===== src/rtl/dff_counter.sv =====
// dff_counter: WIDTH-bit register with hold/load/increment/decrement modes, a registered wrap flag and zero detect.
// Define DFF_COUNTER_SAT_EN to saturate at all-ones/zero instead of wrapping around.
module dff_counter #(
  parameter int WIDTH       = 12,
  parameter int RESET_VALUE = 0
) (
  input  logic             clk,
  input  logic             clr,
  input  logic             en,
  input  logic [1:0]       mode,
  input  logic [WIDTH-1:0] d,
  output logic [WIDTH-1:0] q,
  output logic [WIDTH-1:0] nq,
  output logic             wrap,
  output logic             zero
);

  typedef enum logic [1:0] {
    MODE_HOLD = 2'b00,
    MODE_LOAD = 2'b01,
    MODE_INC  = 2'b10,
    MODE_DEC  = 2'b11
  } mode_t;

  localparam logic [WIDTH-1:0] RST_Q    = WIDTH'(RESET_VALUE);
  localparam logic [WIDTH-1:0] ALL_ONES = '1;
  localparam logic [WIDTH-1:0] ONE      = WIDTH'(1);

  logic [WIDTH-1:0] r_q;
  logic             r_wrap;
  logic [WIDTH-1:0] w_nextQ;
  logic             w_nextWrap;
  mode_t            w_mode;

  assign w_mode = mode_t'(mode);

  // wrap is recomputed on every enabled arithmetic step, so it clears on the first non-overflowing update
  always_comb begin
    w_nextQ    = r_q;
    w_nextWrap = r_wrap;
    if (en) begin
      case (w_mode)
        MODE_HOLD: begin
          w_nextQ    = r_q;
          w_nextWrap = r_wrap;
        end
        MODE_LOAD: begin
          w_nextQ    = d;
          w_nextWrap = 1'b0;
        end
        MODE_INC: begin
          w_nextWrap = (r_q == ALL_ONES);
`ifdef DFF_COUNTER_SAT_EN
          w_nextQ    = (r_q == ALL_ONES) ? r_q : r_q + ONE;
`else
          w_nextQ    = r_q + ONE;
`endif
        end
        MODE_DEC: begin
          w_nextWrap = (r_q == '0);
`ifdef DFF_COUNTER_SAT_EN
          w_nextQ    = (r_q == '0) ? r_q : r_q - ONE;
`else
          w_nextQ    = r_q - ONE;
`endif
        end
      endcase
    end
  end

  always_ff @(posedge clk or posedge clr) begin
    if (clr) begin
      r_q    <= RST_Q;
      r_wrap <= 1'b0;
    end else begin
      r_q    <= w_nextQ;
      r_wrap <= w_nextWrap;
    end
  end

  assign q    = r_q;
  assign nq   = ~r_q;
  assign wrap = r_wrap;
  assign zero = (r_q == '0);

endmodule


===== config.mk =====
export PLATFORM = ihp-sg13g2
export DESIGN_NAME = dff_counter
export DESIGN_NICKNAME = d
export VERILOG_FILES = /design/src/rtl/dff_counter.sv
export SDC_FILE = /design/constraint.sdc
export NUM_CORES = 1
export LEC_CHECK = 0
export BUFFER_PORTS_ARGS = -buffer_cell sg13g2_buf_2
export CAP_MARGIN = 20
export CORE_MARGIN = 20
export CORE_UTILIZATION = 44
export DETAILED_ROUTE_END_ITERATION = 8
export PLACE_DENSITY = 0.62
export SYNTH_ARGS = -nofsm -noshare
export SYNTH_HDL_FRONTEND = slang
export SYNTH_SLANG_ARGS = --single-unit

===== constraint.sdc =====
create_clock -name clk -period 2.1 [get_ports clk]
set_clock_uncertainty 0.1 [all_clocks]
set_input_delay 0.105 -clock clk [delete_from_list [all_inputs] [get_ports clk]]
set_output_delay 0.105 -clock clk [all_outputs]
set_load 0.02 [all_outputs]

# After elaboration in Yosys (flattened, before gate mapping)
# Index checks and enable logic that the tools add are counted.
totals:
  register_bits: 13
  word_cells: 15
  input_bits: 17
op_classes:
  n_eq_ne: 4
  muxes: 2
  n_bitwise: 2
  n_addsub: 2
  n_reduce_logical: 3
op_table:
  columns: ["op", "n"]
  rows:
  - ["$pmux W12 S3", 1]
  - ["$add A12 B1 Y12 const B", 1]
  - ["$eq A12 B12 Y1 const B", 1]
  - ["$logic_not A12 Y1", 1]
  - ["$not A12 Y12", 1]
  - ["$sub A12 B1 Y12 const B", 1]
  - ["$eq A2 B2 Y1 const B", 2]
  - ["$pmux W1 S3", 1]
  - ["$eq A2 B1 Y1 const B", 1]
  - ["$logic_not A2 Y1", 1]
  - ["$reduce_and A2 Y1", 1]
  - ["$not A1 Y1", 1]

# Depth between registers and ports, before layout
# Gate-level depths: netlist of run 1.
logic_depth:
  depth_word: 3
  mapped_depth: 9

# Worst setup path before layout of run 1
# OpenSTA, ideal clock, no wires.
synth_timing:
  kind: "reg-to-reg"
  startpoint: "register r_q[6], in the netlist q[6]"
  endpoint: "register r_q[10], in the netlist q[10]"
  path_stages_with_launch: 7
  t_required_ns: 1.865
  n_path_buf: 1
  arrival_ns: 1.200
  slack_ns: 0.665
  cell_sequence: "dfrbpq_1 buf_8 nor4_2 nand4_1 a221oi_1 mux2_1 nor4_2"
synth_between:
  elab_chain_len: 2
synth_rtl:
  columns: ["item", "line", "rtl"]
  rows:
  - ["start, declared", "29", "logic [WIDTH-1:0] r_q;"]
  - ["start signal, assigned", "76", "r_q <= w_nextQ;"]
  - ["$add A12 B1 Y12 or $sub A12 B1 Y12 (tied branches)", "56, 64", null]
  - ["$pmux W12 S3 (*)", "42", "case (w_mode)"]
# Mark *: on every way between the ends. The rest lies on a longest branch, timed or not.
# A chain may end at the register's enable or synchronous reset.

# Final worst setup path of run 1
layout_timing:
  startpoint: "register r_q[4], in the netlist q[4]"
  endpoint: "register r_q[10], in the netlist q[10]"
# The elaborated chain is that of the path after synthesis.

==> run_results.csv, run 1 <==
group,metric,value,unit
clocking,cts.clk_slew.worst_paths,0.05,ns
placement,dp_slack,0.565,ns
floorplan,num_rows,20,
global_route,antenna_violations_before_repair,0,
critical_path,type_of_the_setup_path_with_the_least_slack,"flop to flop",
final_layout,fillers,393,
synthesis,synth_fp_nets,261,
routing,firstDrtPassIters,4,
timing,maxSlewHeadroom,85.2,%
routing,route.vias.total,1945,
routing,detailroute.wirelength.metal4,168,um
critical_path,timing.critical_path.arrival,1.53,ns
critical_path,path_cells,"buf_1 -> inv_1 -> nand3_1 -> a21oi_1 -> a221oi_1 -> mux2_1 -> nor4_2",
synthesis,syn_inst,244,
pwr,leakagePower,182,nW
global_route,global_route.overflow_total,0,
timing,post_layout_min_period,1.59,ns
timing,number_of_max_fanout_violations_in_the_final_report,0,
timing,finalMaxSlewViolations,0,
clocking,tritoncts,"built",
flow_run,max_cap_violations,0,
synthesis,synth.cell_area,2860,um^2
clocking,clk_latency,0.18,ns
routing,routedWlPerCell,25.6,um
clocking,cts_setup_buffers,0,
floorplan,die_width,121,um
timing,sum_of_negative_setup_slack,0,ns
clocking,clock_tree.buffer_depth,2,
placement,io_buffers,42,
routing,detail_route.drc_violations,0,
critical_path,cpMaxStageDelayCell,"sg13g2_a221oi_1",
clocking,hold_fix_buffers_cts,0,
run_status,run_status,"completed",
floorplan,floorplan.io_pins,43,
timing,fmax,631,MHz
routing,drt.antenna.violating_nets,0,
synthesis,yosys_warnings,1,
global_route,groute.usage.overall,7.11,%
routing,wl,7.63,mm
synthesis,ys_types,30,
pwr,power_switching,519,uW
final_layout,fraction_of_layout_instances_using_a_drive_strength_above_1,17.1,%
pwr,power,1.22,mW
global_route,grt_pass1_vias,1880,
floorplan,floorplan.die_area,14500,um^2
routing,wl_metal3,3.57,mm
placement,placed_cells_incl_taps,294,
pwr,power_frac_seq,40.0,%
timing,worst_slack,0.515,ns
critical_path,cpPeakStageDelay,0.27,ns
final_layout,utilization,54.0,%
final_layout,post_layout_nonfiller_instances,298,
timing,timing_worst_slew_pin_value,0.371,ns
floorplan,initial_standard_cell_utilization_of_the_core,47.2,%
timing,setup_viol_count_final,0,
final_layout,layout-area-overhead-vs-synth,14.4,%
routing,route.detailed.vias_per_inst,6.53,
critical_path,worst-endpoint-required,2.05,ns
routing,wirelength_metal2,3.89,mm
timing,finalCritPeriodShare,75.5,%
timing,setup_repair_after_global_routing_missed_its_margin,"no",
final_layout,final_nets,316,
pwr,max-vdd-ir-drop,0.00312,V
pwr,combPwrFrac,50.4,%
pwr,intPower,697,uW
critical_path,critPathLaunchType,"flop",
pwr,power.clock.fraction,9.6,%
routing,drt_iter0_markers,122,
global_route,grt_max_degree,9,
clocking,cts_inserted_buffers,3,
clocking,numClockSinks,13,
worst_hold_path,min-delay-path-class,"input port to flop",
critical_path,critical_path_peak_fanout,7,
timing,count_of_endpoints_failing_hold_in_the_final_timing_report,0,
floorplan,design.core.area,6060,um^2
clocking,cts.htree.levels,1,
critical_path,cp-end-kind,"flop",
placement,dp_hpwl,6.20,mm
clocking,cts_root_buffer,"sg13g2_buf_4",
synthesis,ffs_latches_synth,13,
pwr,sw_ratio,42.7,%
synthesis,synth_sequential_area_ratio,22.3,%
pwr,power_per_cell_area,372,nW/um^2
synthesis,postSynthAreaPerCell,11.7,um^2
clocking,postCtsResizedCells,0,
global_route,grt_first_pass_wirelength,11.9,mm
floorplan,nWellTaps,0,
placement,gp_congestion,0.496,
final_layout,n_antenna_cell,0,
floorplan,die_height,121,um
[layout make-up]
cell class	count	area, um^2	area share (%)
clock buffer	3	43.5	1.33
clock inverter	1	5.44	0.166
inverter	17	92.5	2.83
multi-input combinational	193	1900	58.1
sequential	13	637	19.5
timing repair buffer	71	593	18.1
[cells in the final DEF, fill, tap and decap left out]
master	synthesis	routed
sg13g2_a21o_1	4	4
sg13g2_a21oi_1	19	19
sg13g2_a221oi_1	6	6
sg13g2_a22oi_1	11	11
sg13g2_and2_1	4	4
sg13g2_and3_1	1	1
sg13g2_and4_1	2	2
sg13g2_buf_1	13	28
sg13g2_buf_2	3	43
sg13g2_buf_4	1	3
sg13g2_dfrbpq_1	13	13
sg13g2_inv_1	17	18
sg13g2_mux2_1	4	4
sg13g2_nand2_1	25	25
sg13g2_nand2b_1	7	7
sg13g2_nand2b_2	1	1
sg13g2_nand3_1	19	19
sg13g2_nand3b_1	2	2
sg13g2_nand4_1	10	10
sg13g2_nor2_1	18	18
sg13g2_nor2b_1	4	4
sg13g2_nor3_1	9	9
sg13g2_nor3_2	2	2
sg13g2_nor4_1	6	6
sg13g2_nor4_2	2	2
sg13g2_o21ai_1	26	26
sg13g2_or2_1	5	5
sg13g2_or3_1	3	3
sg13g2_or4_1	3	3
[worst paths after layout]
check | from | end | slack [ns] | cells after the start
worst max-delay path | q[4] | q[10] | 0.51 | 7
worst max register to register | q[4] | q[10] | 0.51 | 7
worst min register to register | wrap | wrap | 0.19 | 2
max in group asynchronous | clr | q[0] | 1.42 | 3
worst min-delay path | d[6] | q[6] | 0.03 | 3
min in group asynchronous | clr | wrap | 0.20 | 2
[per-stage QoR]
stage	hold slack (ns)	instance area [um^2]
4_1_cts	0.0284	3270
2_1_floorplan	0.145	2860
3_5_place_dp	0.176	3220
5_1_grt	0.0279	3270
6_report	0.0346	3270
3_3_place_gp	0.174	3220
[cells in the mapped netlist (all sizes together)]
cell    count  area [um^2]
o21ai      26          236
nand2      25          181
buf        21          230
a21oi      19          172
nand3      19          172
nor2       18          131
inv        17         92.5
dfrbpq     13          637
a22oi      11          119
nor3       11          114
nand4      10          109
nand2b      8         78.0
nor4        8          109
a221oi      6         87.1
or2         5         45.4
a21o        4         50.8
and2        4         36.3
mux2        4         72.6
nor2b       4         36.3
or3         3         38.1
or4         3         43.5
and4        2         29.0
nand3b      2         25.4
and3        1         12.7
[critical path, delay by kind of cell, from the launching register on]
family | cells | cell delay (ns)
AO/OA/AOI/OAI | 2 | 0.35
buffers and inverters | 2 | 0.31
flip-flops | 1 | 0.25
multiplexers | 1 | 0.23
AND/OR/NAND/NOR | 2 | 0.21
[sequential cells by signal (all words and copies together), names as in the netlist]
name and count:
wrap 1, q 12
[per-layer routing]
layer,global-route usage (%),up-vias,part of all wire (%)
Metal5,0,-,0
Metal4,0,0,2.2
Metal3,11.8,44,47
Metal2,17.3,904,51
Metal1,-,997,-
[power by group through the flow]
| stage | combinational [mW] | clock [mW] | sequential (mW) |
|---|---|---|---|
| after floorplan | 0.401 | 0 | 0.507 |
| after CTS | 0.615 | 0.116 | 0.486 |
| after detailed placement | 0.612 | 0 | 0.491 |
| after global routing | 0.674 | 0.126 | 0.494 |
| after global placement | 0.615 | 0 | 0.489 |
| final | 0.613 | 0.116 | 0.487 |
[cells by family after synthesis]
kind of cell | after synthesis | share of synthesized area (%)
compound gates | 66 | 23.3
buf+inv | 38 | 11.3
flops | 13 | 22.3
mux | 4 | 2.54
simple gates | 123 | 40.6
Power figures use the tool's default switching activity.
==> run 2: changes to the inputs <==
--- a/config.mk
+++ b/config.mk
@@ -5,12 +5,13 @@
 export SDC_FILE = /design/constraint.sdc
 export NUM_CORES = 1
 export LEC_CHECK = 0
+export ABC_AREA = 1
 export BUFFER_PORTS_ARGS = -buffer_cell sg13g2_buf_2
 export CAP_MARGIN = 20
 export CORE_MARGIN = 20
 export CORE_UTILIZATION = 44
 export DETAILED_ROUTE_END_ITERATION = 8
-export PLACE_DENSITY = 0.62
+export PLACE_DENSITY = 0.66
 export SYNTH_ARGS = -nofsm -noshare
 export SYNTH_HDL_FRONTEND = slang
 export SYNTH_SLANG_ARGS = --single-unit
==> constraint.sdc (replaced) <==
create_clock -name clk -period 1.6 [get_ports clk]
set_clock_uncertainty 0.1 [all_clocks]
set_input_delay 0.08 -clock clk [delete_from_list [all_inputs] [get_ports clk]]
set_output_delay 0.08 -clock clk [all_outputs]
set_load 0.02 [all_outputs]
==> run_results.csv, run 2 <==
group,metric,value,unit
run_status,run_status,"completed",
timing,finalCritPeriodShare,88.8,%
floorplan,die_width,109,um
final_layout,final_instance_area,2630,um^2
clocking,cts_inserted_buffers,3,
critical_path,cpPeakStageDelay,0.24,ns
critical_path,timing.critical_path.arrival,1.40,ns
timing,sum_of_negative_setup_slack,0,ns
global_route,grt_pass1_vias,1332,
timing,setup_repair_after_global_routing_missed_its_margin,"no",
critical_path,cp-end-kind,"flop",
final_layout,final_cell_mix,"sg13g2_buf_2 (47), sg13g2_nand2_1 (33), sg13g2_o21ai_1 (23), sg13g2_inv_1 (21), sg13g2_nand3_1 (16)",
synthesis,yosys_warnings,1,
placement,dp_hpwl,4.46,mm
critical_path,cpMaxStageDelayCell,"sg13g2_dfrbpq_1",
clocking,numClockSinks,13,
critical_path,r2r.worst_path.cells,9,
floorplan,initial_standard_cell_utilization_of_the_core,47.6,%
routing,routedWlPerCell,23.8,um
global_route,groute.usage.overall,6.46,%
synthesis,synth_flop_cell,"sg13g2_dfrbpq_1",
final_layout,final_common_cell,"sg13g2_buf_2",
critical_path,critical_path_peak_fanout,4,
synthesis,synth.cell_area,2100,um^2
critical_path,path_cells,"inv_1 -> xnor2_1 -> nand2_2 -> o21ai_1 -> a21oi_1 -> a21oi_1 -> o21ai_1 -> nand2b_1 -> nand2_1",
timing,setup_viol_count_final,0,
placement,gp_congestion,0.526,
synthesis,postSynthAreaPerCell,12.0,um^2
routing,drt_iter0_markers,88,
synthesis,ffs_latches_synth,13,
timing,maxSlewHeadroom,91.0,%
synthesis,synth_fp_nets,192,
routing,firstDrtPassIters,4,
synthesis,syn_inst,175,
floorplan,num_rows,17,
critical_path,critical_path_buf_inv_count,1,
global_route,grt_first_pass_wirelength,8.63,mm
synthesis,synth_sequential_area_ratio,30.3,%
floorplan,design.core.area,4410,um^2
clocking,cts.clk_slew.worst_paths,0.09,ns
synthesis,synth_top_area_share,30.3,%
critical_path,worst-endpoint-required,1.58,ns
timing,count_of_endpoints_failing_hold_in_the_final_timing_report,0,
floorplan,nWellTaps,0,
final_layout,fraction_of_layout_instances_using_a_drive_strength_above_1,26.2,%
final_layout,n_antenna_cell,0,
clocking,tritoncts,"built",
floorplan,die_height,109,um
synthesis,ys_types,25,
pwr,max-vdd-ir-drop,0.00442,V
timing,fmax,704,MHz
placement,placement.cell_area,2490,um^2
flow_run,max_cap_violations,0,
pwr,power,1.49,mW
synthesis,synth.largest_area_cell,"sg13g2_dfrbpq_1",
critical_path,r2r-start,"q[4]",
timing,number_of_max_fanout_violations_in_the_final_report,0,
routing,drt.antenna.violating_nets,0,
timing,post_layout_min_period,1.42,ns
synthesis,synthTopCellsByArea,"sg13g2_dfrbpq_1 (30%), sg13g2_nand2_1 (11%), sg13g2_o21ai_1 (9.9%)",
global_route,grt_max_degree,9,
timing,finalMaxSlewViolations,0,
critical_path,critical_path.top_delay_family,"compound AO/OA/AOI/OAI gates",
final_layout,final_nets,251,
routing,route.vias.total,1329,
worst_hold_path,holdCritStartpoint,"d[0]",
clocking,clock_tree.buffer_depth,2,
synthesis,yosys.cell_count.top_type,"sg13g2_nand2_1",
routing,wl,5.54,mm
timing,finalHoldWorstSlack,0.0109,ns
synthesis,synth_top_cells_by_count,"sg13g2_nand2_1 (33), sg13g2_o21ai_1 (23), sg13g2_inv_1 (21), sg13g2_nand3_1 (16)",
routing,detail_route.drc_violations,0,
final_layout,fillers,271,
critical_path,r2r_setup_slack,0.18,ns
pwr,leakagePower,121,nW
final_layout,layout-area-overhead-vs-synth,25.1,%
critical_path,type_of_the_setup_path_with_the_least_slack,"flop to flop",
routing,route.detailed.vias_per_inst,5.70,
floorplan,floorplan.io_pins,43,
global_route,global_route.overflow_total,0,
clocking,cts_root_buffer,"sg13g2_buf_2",
clocking,clk_latency,0.19,ns
final_layout,utilization,59.5,%
floorplan,floorplan.die_area,11900,um^2
timing,timing_worst_slew_pin_value,0.225,ns
placement,io_buffers,42,
worst_hold_path,worst_hold_path.num_cells,3,
clocking,cts.htree.levels,1,
final_layout,largest_register_ff_count,12,
worst_hold_path,min_delay_worst_endpoint,"q[0]",
critical_path,critPathLaunchType,"flop",
pwr,power_per_cell_area,567,nW/um^2
worst_hold_path,min-delay-path-class,"input port to flop",
critical_path,crit-reg2reg-capture,"q[9]",
global_route,antenna_violations_before_repair,0,
[run 2: cell types whose count changed in the layout (fill, tap and decap cells not counted), sizes merged, moves of 5 or more]
cell / change
a21oi: -6
nor3: -9
nor2: -10
buf: -17
nand2: +15
a221oi: -5
nand4: -8
xnor2: +11
dlygate4sd3: +5
a22oi: -9
or2: -5
inv: +5
[run 2: final cells by class]
cell class              instances  area (um^2)  area share [%]
clock buffers                   3         27.2            1.04
inverters                      22          127            4.84
repair buffers                 59          553            21.1
clock inverters                 1         5.44           0.207
flip-flops and latches         13          637            24.3
multi-input cells             135         1280            48.6
[run 2: routing by layer]
| metal | global-route usage (%) | vias to the layer above | wire [um] |
|---|---|---|---|
| Metal3 | 9.93 | 26 | 2460 |
| Metal2 | 16.3 | 592 | 2920 |
| Metal4 | 0.440 | 0 | 160 |
| Metal1 | - | 711 | - |
| Metal5 | 0 | - | 0 |
[run 2: stage by stage]
step	instances	setup WS, ns
after CTS	230	0.119
after floorplan	175	0.147
final	233	0.180
after global routing	233	0.00332
after detailed placement	222	0.105
after global placement	222	0.142
[run 2: logic make-up (layout without fill, tap and decap cells)]
family	after synthesis	in the layout	synth area share (%)
AO/OA/AOI/OAI	41	41	18.5
flip-flops	13	13	30.3
AND/OR/NAND/NOR	82	82	34.0
buffers and inverters	27	85	8.90
XOR/XNOR	12	12	8.30
[run 2: tightest hold or removal path: stages]
cell	delay, ns
sg13g2_buf_2	0.06
sg13g2_o21ai_1	0.06
sg13g2_o21ai_1	0.04
[run 2: what timing repair did]
| item | CTS | global route |
|---|---|---|
| setup endpoints to repair | 0 | 2 |
| hold endpoints to repair | 4 | 1 |
| setup buffers | 0 | 2 |
| gates resized for setup | 0 | 1 |
| hold buffers | 4 | 1 |
[run 2: worst max path at each step]
stage	cells past startpoint	slack [ns]	to	from
after floorplan	6	0.15	wrap	q[7]
after global placement	12	0.14	q[11]	mode[0]
after detailed placement	12	0.10	q[11]	mode[0]
after CTS	13	0.12	q[11]	q[3]
after global routing	13	0.003	q[11]	q[4]
final	9	0.18	q[9]	q[4]
[run 2: power breakdown]
part           internal [mW]  switching [mW]
logic                  0.290           0.471
clock network         0.0400          0.0784
registers              0.548          0.0608
total                  0.877           0.611
==> run 3: changes to the inputs <==
--- a/config.mk
+++ b/config.mk
@@ -9,9 +9,9 @@
 export BUFFER_PORTS_ARGS = -buffer_cell sg13g2_buf_2
 export CAP_MARGIN = 20
 export CORE_MARGIN = 20
-export CORE_UTILIZATION = 44
+export CORE_UTILIZATION = 52
 export DETAILED_ROUTE_END_ITERATION = 8
-export PLACE_DENSITY = 0.66
+export PLACE_DENSITY = 0.77
 export SYNTH_ARGS = -nofsm -noshare
 export SYNTH_HDL_FRONTEND = slang
 export SYNTH_SLANG_ARGS = --single-unit
==> run_results.csv, run 3 (synthesized netlist as in run 2, its figures left out) <==
group,metric,value,unit
run_status,run_status,"completed",
timing,finalMaxSlewViolations,0,
final_layout,layout-area-overhead-vs-synth,22.3,%
worst_hold_path,holdCritStartpoint,"d[3]",
routing,route.vias.total,1344,
floorplan,die_width,104,um
clocking,cts_root_buffer,"sg13g2_buf_2",
global_route,grt_pass1_vias,1286,
final_layout,final_common_cell,"sg13g2_buf_2",
pwr,intPower,872,uW
final_layout,final_nets,247,
placement,placement.cell_area,2500,um^2
timing,post_layout_min_period,1.43,ns
clocking,tritoncts,"built",
final_layout,fraction_of_layout_instances_using_a_drive_strength_above_1,26.2,%
critical_path,worst-endpoint-required,1.57,ns
timing,timing_worst_slew_pin_value,0.286,ns
critical_path,cp-end-kind,"flop",
floorplan,nWellTaps,0,
critical_path,crit_path_start,"q[2]",
placement,dp_hpwl,4.40,mm
routing,firstDrtPassIters,4,
pwr,sw_ratio,40.8,%
critical_path,type_of_the_setup_path_with_the_least_slack,"flop to flop",
clocking,clk_latency,0.18,ns
floorplan,floorplan.die_area,10700,um^2
pwr,power.clock.fraction,7.7,%
routing,route.detailed.vias_per_inst,5.87,
critical_path,r2r-start,"q[2]",
clocking,numClockSinks,13,
final_layout,fillers,235,
pwr,combPwrFrac,50.8,%
final_layout,final_cell_mix,"sg13g2_buf_2 (46), sg13g2_nand2_1 (33), sg13g2_o21ai_1 (23), sg13g2_inv_1 (21), sg13g2_nand3_1 (16)",
floorplan,floorplan.io_pins,43,
placement,io_buffers,42,
timing,setup_viol_count_final,0,
final_layout,n_antenna_cell,0,
final_layout,utilization,67.0,%
clocking,cts.clk_slew.worst_paths,0.08,ns
placement,placed_cells_incl_taps,223,
pwr,power_frac_seq,41.5,%
final_layout,post_layout_nonfiller_instances,229,
pwr,power_per_cell_area,574,nW/um^2
floorplan,initial_standard_cell_utilization_of_the_core,54.8,%
routing,drt.antenna.violating_nets,0,
critical_path,critPathLaunchType,"flop",
clocking,cts_inserted_buffers,3,
timing,maxSlewHeadroom,88.6,%
timing,number_of_max_fanout_violations_in_the_final_report,0,
worst_hold_path,min-delay-path-class,"input port to flop",
routing,wl,5.20,mm
floorplan,num_rows,16,
flow_run,max_cap_violations,0,
timing,count_of_endpoints_failing_hold_in_the_final_timing_report,0,
placement,gp_congestion,0.527,
final_layout,largest_register_ff_count,12,
global_route,antenna_violations_before_repair,0,
clocking,cts_setup_buffers,0,
final_layout,final_instance_area,2570,um^2
pwr,power,1.47,mW
timing,sum_of_negative_setup_slack,0,ns
routing,routedWlPerCell,22.7,um
timing,fmax,699,MHz
critical_path,timing.critical_path.arrival,1.40,ns
routing,drt_iter0_markers,72,
clocking,cts.htree.levels,1,
timing,finalCritPeriodShare,89.4,%
routing,detail_route.drc_violations,0,
global_route,global_route.overflow_total,0,
timing,setup_repair_after_global_routing_missed_its_margin,"no",
pwr,leakagePower,87.8,nW
pwr,power_switching,602,uW
global_route,grt_first_pass_wirelength,8.04,mm
floorplan,design.core.area,3830,um^2
floorplan,die_height,104,um
pwr,max-vdd-ir-drop,0.00338,V
global_route,grt_max_degree,9,
global_route,groute.usage.overall,6.73,%
critical_path,critical_path_peak_fanout,5,
clocking,clock_tree.buffer_depth,2,
==> run 3: cell count changes in the layout (fill, tap and decap cells not counted) <==
cell / previous run / this run
sg13g2_buf_2: 47 / 46
sg13g2_dlygate4sd3_1: 5 / 2
==> run 3: power groups by stage <==
stage	sequential, mW	combinational (mW)	clock, mW
floorplan	0.655	0.456	0
global placement	0.619	0.735	0
detailed placement	0.620	0.746	0
CTS	0.610	0.752	0.116
global route	0.619	0.821	0.128
finish	0.611	0.749	0.114
==> run 3: per-stage QoR <==
| step | hold WS [ns] | setup slack (ns) |
|---|---|---|
| after floorplan | 0.123 | 0.147 |
| after global placement | 0.189 | 0.211 |
| after detailed placement | 0.191 | 0.0983 |
| after CTS | 0.00133 | 0.137 |
| after global routing | 0.00440 | 0.0336 |
| final | 0.00723 | 0.170 |
==> run 3: cell type report <==
type / instances / area, um^2 / area share, %
timing repair buffer: 55 / 495 / 19.3
clock inverter: 1 / 5.44 / 0.212
clock buffer: 3 / 27.2 / 1.06
inverter: 22 / 127 / 4.95
sequential: 13 / 637 / 24.8
multi-input combinational: 135 / 1280 / 49.7
==> run 3: what timing repair did <==
action / 4_1_cts / 5_1_grt
setup endpoints to repair: 0 / 1
resized for setup: 0 / 1
hold buffers: 2 / 0
hold endpoints to repair: 2 / 0
==> run 3: per-layer routing <==
metal / vias up / track usage (%) / wire length, um / part of all wire (%)
Metal4: 0 / 0 / 201 / 3.9
Metal5: - / 0 / 0 / 0
Metal3: 39 / 10.0 / 2200 / 42
Metal1: 698 / - / - / -
Metal2: 607 / 18.0 / 2800 / 54
==> run 3: path summary, 6_finish.rpt <==
check	to	slack, ns	depth (start not counted)
max	q[11]	0.17	13
min	q[3]	0.007	3
max reg2reg	q[11]	0.17	13
min reg2reg	wrap	0.23	1
max in group asynchronous	q[7]	0.94	3
min in group asynchronous	wrap	0.12	2
==> run 3: worst max-delay path, stage by stage, from the launching register on <==
cell             delay, ns
sg13g2_dfrbpq_1       0.24
sg13g2_inv_1          0.12
sg13g2_nand2_1        0.07
sg13g2_nand2_1        0.05
sg13g2_nand3_1        0.13
sg13g2_nand2_1        0.11
sg13g2_nand2_2        0.07
sg13g2_nand2_2        0.07
sg13g2_nand3_1        0.11
sg13g2_nand2_1        0.07
sg13g2_nand2_1        0.05
sg13g2_nand3_1        0.04
sg13g2_nand2_1        0.06
sg13g2_nand2_1        0.04
